`src/rtl/binary_to_bcd_converter.sv`:
```
// Sequential binary-to-packed-BCD converter (double-dabble, one input bit per clock).
// Optional digit-count output is enabled by defining BIN2BCD_DIGIT_COUNT_EN.
module binary_to_bcd_converter #(
  parameter int BIN_WIDTH = 32,
  parameter int DIGITS    = 10
) (
  input  logic                    clk_i,
  input  logic                    rst_ni,
  input  logic                    start_i,
  input  logic [BIN_WIDTH-1:0]    binary_i,
  output logic                    ready_o,
  output logic                    done_o,
  output logic [4*DIGITS-1:0]     BCD_o
`ifdef BIN2BCD_DIGIT_COUNT_EN
  ,
  output logic [$clog2(DIGITS+1)-1:0] num_digits_o
`endif
);

  localparam int BCDW = 4 * DIGITS;
  localparam int SW   = BCDW + BIN_WIDTH;
  localparam int CW   = $clog2(BIN_WIDTH + 1);
  // Decimal digits needed for 2^BIN_WIDTH-1, using log10(2) ~= 0.30103.
  localparam int MIN_DIGITS = (BIN_WIDTH * 30103) / 100000 + 1;

  if (DIGITS < MIN_DIGITS) begin : g_digits_too_small
    $error("binary_to_bcd_converter: DIGITS too small for BIN_WIDTH");
  end

  typedef enum logic {IDLE, SHIFT} state_e;

  state_e          state_q, state_d;
  logic [SW-1:0]   shift_q, shift_d;
  logic [CW-1:0]   cnt_q, cnt_d;
  logic [BCDW-1:0] bcd_q, bcd_d;
  logic            done_q, done_d;
  logic [BCDW-1:0] bcd_adj;
  logic [SW-1:0]   shifted;

  // Per-nibble add-3 correction; nibbles never carry into each other.
  always_comb begin
    bcd_adj = shift_q[SW-1:BIN_WIDTH];
    for (int k = 0; k < DIGITS; k++) begin
      if (shift_q[BIN_WIDTH+4*k +: 4] >= 4'd5)
        bcd_adj[4*k +: 4] = shift_q[BIN_WIDTH+4*k +: 4] + 4'd3;
    end
  end

  assign shifted = {bcd_adj, shift_q[BIN_WIDTH-1:0]} << 1;

  always_comb begin
    state_d = state_q;
    shift_d = shift_q;
    cnt_d   = cnt_q;
    bcd_d   = bcd_q;
    done_d  = 1'b0;
    case (state_q)
      IDLE: begin
        if (start_i) begin
          shift_d = {{BCDW{1'b0}}, binary_i};
          cnt_d   = CW'(BIN_WIDTH);
          state_d = SHIFT;
        end
      end
      SHIFT: begin
        shift_d = shifted;
        cnt_d   = cnt_q - CW'(1);
        if (cnt_q == CW'(1)) begin
          bcd_d   = shifted[SW-1:BIN_WIDTH];
          done_d  = 1'b1;
          state_d = IDLE;
        end
      end
      default: state_d = IDLE;
    endcase
  end

  always_ff @(posedge clk_i or negedge rst_ni) begin
    if (!rst_ni) begin
      state_q <= IDLE;
      shift_q <= '0;
      cnt_q   <= '0;
      bcd_q   <= '0;
      done_q  <= 1'b0;
    end else begin
      state_q <= state_d;
      shift_q <= shift_d;
      cnt_q   <= cnt_d;
      bcd_q   <= bcd_d;
      done_q  <= done_d;
    end
  end

  assign ready_o = (state_q == IDLE);
  assign done_o  = done_q;
  assign BCD_o   = bcd_q;

`ifdef BIN2BCD_DIGIT_COUNT_EN
  localparam int NDW = $clog2(DIGITS + 1);
  logic [NDW-1:0] nd_q, nd_calc;

  // Highest nonzero digit index + 1 of the final field; zero reports one digit.
  always_comb begin
    nd_calc = NDW'(1);
    for (int k = 0; k < DIGITS; k++) begin
      if (shifted[BIN_WIDTH+4*k +: 4] != 4'd0) nd_calc = NDW'(k + 1);
    end
  end

  always_ff @(posedge clk_i or negedge rst_ni) begin
    if (!rst_ni)     nd_q <= '0;
    else if (done_d) nd_q <= nd_calc;
  end

  assign num_digits_o = nd_q;
`endif

endmodule
```
`config.mk`:
```
export PLATFORM = ihp-sg13g2
export DESIGN_NAME = binary_to_bcd_converter
export DESIGN_NICKNAME = d
export VERILOG_FILES = /design/src/rtl/binary_to_bcd_converter.sv
export SDC_FILE = /design/constraint.sdc
export NUM_CORES = 1
export LEC_CHECK = 0
export BUFFER_PORTS_ARGS = -buffer_cell sg13g2_buf_2
export CORE_ASPECT_RATIO = 1.4
export CORE_MARGIN = 24
export CORE_UTILIZATION = 63
export DETAILED_ROUTE_END_ITERATION = 8
export GPL_ROUTABILITY_DRIVEN = 0
export PLACE_DENSITY = 0.88
export SYNTH_ARGS = -nofsm -noshare
export SYNTH_HDL_FRONTEND = slang
export SYNTH_SLANG_ARGS = --single-unit
```
`constraint.sdc`:
```
create_clock -name clk_i -period 2.1 [get_ports clk_i]
set_clock_uncertainty 0.2 [all_clocks]
set_input_delay 0.42 -clock clk_i [delete_from_list [all_inputs] [get_ports clk_i]]
set_output_delay 0.42 -clock clk_i [all_outputs]
set_load 0.01 [all_outputs]
```
* After elaboration in Yosys (flattened, before gate mapping)
Cells that the tools add are included.
** Operators by class
- Reduce and logical (&&, ||, !) cells :: 1
- Bitwise operators :: 1
- Magnitude comparators :: 10
- Multiplexer cells :: 19
- $add $sub $neg :: 11
- Eq/ne operators :: 2
** Operators with widths (count)
- $pmux 72 s2 :: 1
- $mux 72 :: 1
- $ge 4x3->1 const B :: 10
- $add 4x2->4 const B :: 9
- $mux 4 :: 9
- $pmux 6 s2 :: 1
- $eq 6x1->1 const B :: 1
- $mux 6 :: 1
- $sub 6x1->6 const B :: 1
- $mux 1 :: 4
- $add 3x2->3 const B :: 1
- $mux 3 :: 1
- $ne 2x2->1 const B :: 1
- $pmux 1 s2 :: 1
- $reduce_and 2->1 :: 1
- $not 1->1 :: 1
** Storage, ports and cells
- Register bits after elaboration :: 120
- Output and inout port bits :: 42
- Logic and storage cells :: 49

* Logic depth before layout (Yosys ltp)
- Word-level depth :: 3
- Gate-level depth with buffers :: 6
- Gate-level depth less buffers :: 3

* Worst setup path before layout
No wires, ideal clock.
- Path type :: input-to-reg
- Start :: in start_i
- End :: reg shift_q[27]
- Library setup time :: 0.128 ns
- Data required time :: 1.772 ns
- Buffers on the path :: 2
- Path slack :: 0.905 ns
- Stages on the path :: 5
- Arrival time :: 0.867 ns
- Cell sequence :: buf_2 > buf_1 > and2_1 > a21oi_1 > o21ai_1
** On the way
- Word-level cells in the longest chain between the ends :: 1
** Ends and longest elaborated chain
- start: declaration :: RTL line 9 : input logic start_i,
- $ne 2x2->1 (no source line)
- end signal: assignment :: RTL line 87 : shift_q <= shift_d;
- end: declaration :: RTL line 33 : logic [SW-1:0] shift_q, shift_d;
No other way between the ends.
A chain may end at the register's enable or synchronous reset.

* Worst setup path in the final report
- Start :: reg state_q
- End :: reg shift_q[26]
** On the way
- Word-level cells in the longest chain between the ends :: 2
** Ends and longest elaborated chain
- start: declaration :: RTL line 32 : state_e state_q, state_d;
- start signal: assignment :: RTL line 86 : state_q <= state_d;
- $not 1->1
- $pmux 72 s2 / $ne 2x2->1 (equally long branches)
Parallel ways exist; a longest one is shown, timed or not.

==> out/qor.csv <==
metric,value,unit
synthesis-stage register bit count,120,
Total Die Area,33100,um2
Max Slew Vio Count,0,
"commonest cells after routing, fill and taps aside","dfrbpq_1, mux2_1, buf_2",
fmax,584,MHz
Metal4 wire len,1.05,mm
Iteration-0 DRC Markers,271,
max cap viols,0,
Post-CTS Setup Inserts,0,
total length of routed Metal3 wires,8.40,mm
worst rel slew slack,80.7,%
Worst Setup End Kind,flop,
Finished Core Util,77.0,%
"most common cell after layout, fill and taps aside",dfrbpq_1,
violated checks,max-fanout violations,
CP Class,flop to flop,
power share of the combinational group,24.2,%
GR Util All Layers,8.87,%
CTS Sinks,120,
Worst-Skew Late Latency,370,ps
CTS resizes,0,
Mapped Cells,604,
IO Pins,77,
first-pass GRT wire length,33.2,mm
Critical Path RT,2130,ps
n_taps,0,
wire length per cell,28.2,um
clk buf depth,3,
pins over their fanout limit,1,
Sw Share,24.3,%
CTS H-tree depth,5,
leakage,367,nW
Pre-Repair DR Iteration Count,4,
RSZ-0062 raised after global routing,false,
WP data arrival,1740,ps
min-delay worst type,primary input to flop,
Metal2 Routed Length,11.8,mm
syn nets,639,
vias in the first global route,4859,
CTS tree,built,
Clk pwr share,29.3,%
"Clk pin slew, worst setup/hold paths",20,ps
Crit Path Max Fanout,8,
clk root buf,buf_8,
share of layout cells above drive strength 1,18.3,%
time the worst path needs with I/O delays and setup,1710,ps
Vias/cell,6.36,
Final Hold Viols,0,
Initial Util,64.4,%
initial antenna violation count,0,
WL final,21.3,mm
status,finished with violations,
Sw Pwr,2.62,mW
Worst-Margin Slew,484,ps
Vias,4795,
pin count of the biggest net entering global routing,17,
nets,783,
Core ar.,17400,um2
DP Wirelength,14.9,mm
fin area,13400,um2
fillers,667,
PwrDens,806,nW/um2
"Area growth, synth to finish",19.6,%
CP startpoint kind,flop,
CTS buffer count,49,
DRC violation count after routing,0,
Die W,161,um
setup TNS,0,ps
Detail Route Antenna Nets,0,
PortBufs,76,
Antenna diodes,0,
"Seq/Total Area, Yosys",52.5,%
sequential fraction of design power,46.6,%
"Cell Area, Placed",11900,um2
Setup Viol. Count Final,0,
Post-CTS Hold Buffers,0,
Die Y,206,um
Synth cell types,31,
Post-Synthesis Cell Area,11200,um2
row count,41,
total gr overflow,0,
peak supply drop,15.2,mV
post-synthesis area per instance,18.6,um2
YS warnings,1,
final period utilization,81.6,%
Int Pwr,8.17,mW
-- synthesized netlist by cell type --
cell	n	area share, %
nand3b_1	9	1.0
a22oi_1	10	0.97
and3_1	1	0.11
nor2b_1	42	3.4
xnor2_1	10	1.3
nor4_2	1	0.19
inv_1	21	1.0
buf_4	2	0.26
mux2_2	2	0.36
nor4_1	1	0.097
nand2b_2	1	0.13
nand2b_1	13	1.1
nor3_1	11	0.89
nor2_1	20	1.3
inv_2	1	0.065
buf_16	4	1.6
a21oi_1	41	3.3
and2_1	32	2.6
xor2_1	1	0.13
o21ai_1	55	4.5
or3_2	1	0.13
nand3_1	4	0.32
or2_1	11	0.89
dfrbpq_1	120	52
mux2_1	79	13
buf_1	36	2.3
a21o_1	31	3.5
buf_2	7	0.57
buf_8	2	0.42
or2_2	1	0.097
nand2_1	34	2.2
-- path summary, 6_finish.rpt --
path,slack [ps],to,cells past startpoint,from
max,390,shift_q[26]$_DFFE_PN0P_,8,state_q$_DFF_PN0_
min,30,shift_q[0]$_DFFE_PN0P_,3,binary_i[0]
max reg2reg,390,shift_q[26]$_DFFE_PN0P_,8,state_q$_DFF_PN0_
min reg2reg,90,shift_q[8]$_DFFE_PN0P_,2,shift_q[7]$_DFFE_PN0P_
max in group asynchronous,1040,shift_q[54]$_DFFE_PN0P_,3,rst_ni
min in group asynchronous,240,shift_q[14]$_DFFE_PN0P_,2,rst_ni
-- through the flow --
stage               power [mW]  worst slack [ps]  hold WS [ps]  instances
floorplan                 6.85               905          67.8        604
global placement          7.40               530          78.5        697
detailed placement        7.59               450          88.8        697
CTS                       10.8               402          12.9        754
global route              11.3               266          10.2        754
finish                    10.8               386          31.8        754
-- sequential cells by signal, summed over array words and instances (netlist names) --
register,count
cnt_q,6
BCD_o,40
shift_q,72
state_q,1
done_o,1
-- layout make-up --
type,instances,area (um2),area share (%)
Timing Repair Buffer,144,1230,9.17
Clock buffer,49,1500,11.2
Clock inverter,8,43.5,0.325
Multi-Input combinational cell,411,4620,34.5
Inverter,22,122,0.907
Sequential cell,120,5880,43.9
-- logic make-up after synthesis --
family                 synth area share, %
AO/OA/AOI/OAI                         12.3
XOR/XNOR                              1.42
buffers and inverters                 6.28
flip-flops                            52.5
multiplexers                          13.1
AND/OR/NAND/NOR                       14.4
-- per-layer routing --
metal   GRT usage (%)  share of wire, %
Metal3           12.3                39
Metal5              0                 0
Metal4          0.604               4.9
Metal2           24.1                56
-- critical path, cell delays in order, from the launching register on --
cell	delay, ps
dfrbpq_1	210
buf_1	170
buf_1	180
buf_1	160
buf_1	170
buf_1	180
buf_1	180
nand2_1	80
o21ai_1	50
-- power groups by stage --
stage	clock network [mW]	logic [mW]	registers [mW]
after detailed placement	0	2.57	5.02
after global routing	3.30	2.86	5.12
after CTS	3.18	2.62	5.02
after global placement	0	2.43	4.97
after floorplan	0	2.05	4.80
final	3.16	2.61	5.03
Power figures use the tool's default switching activity.
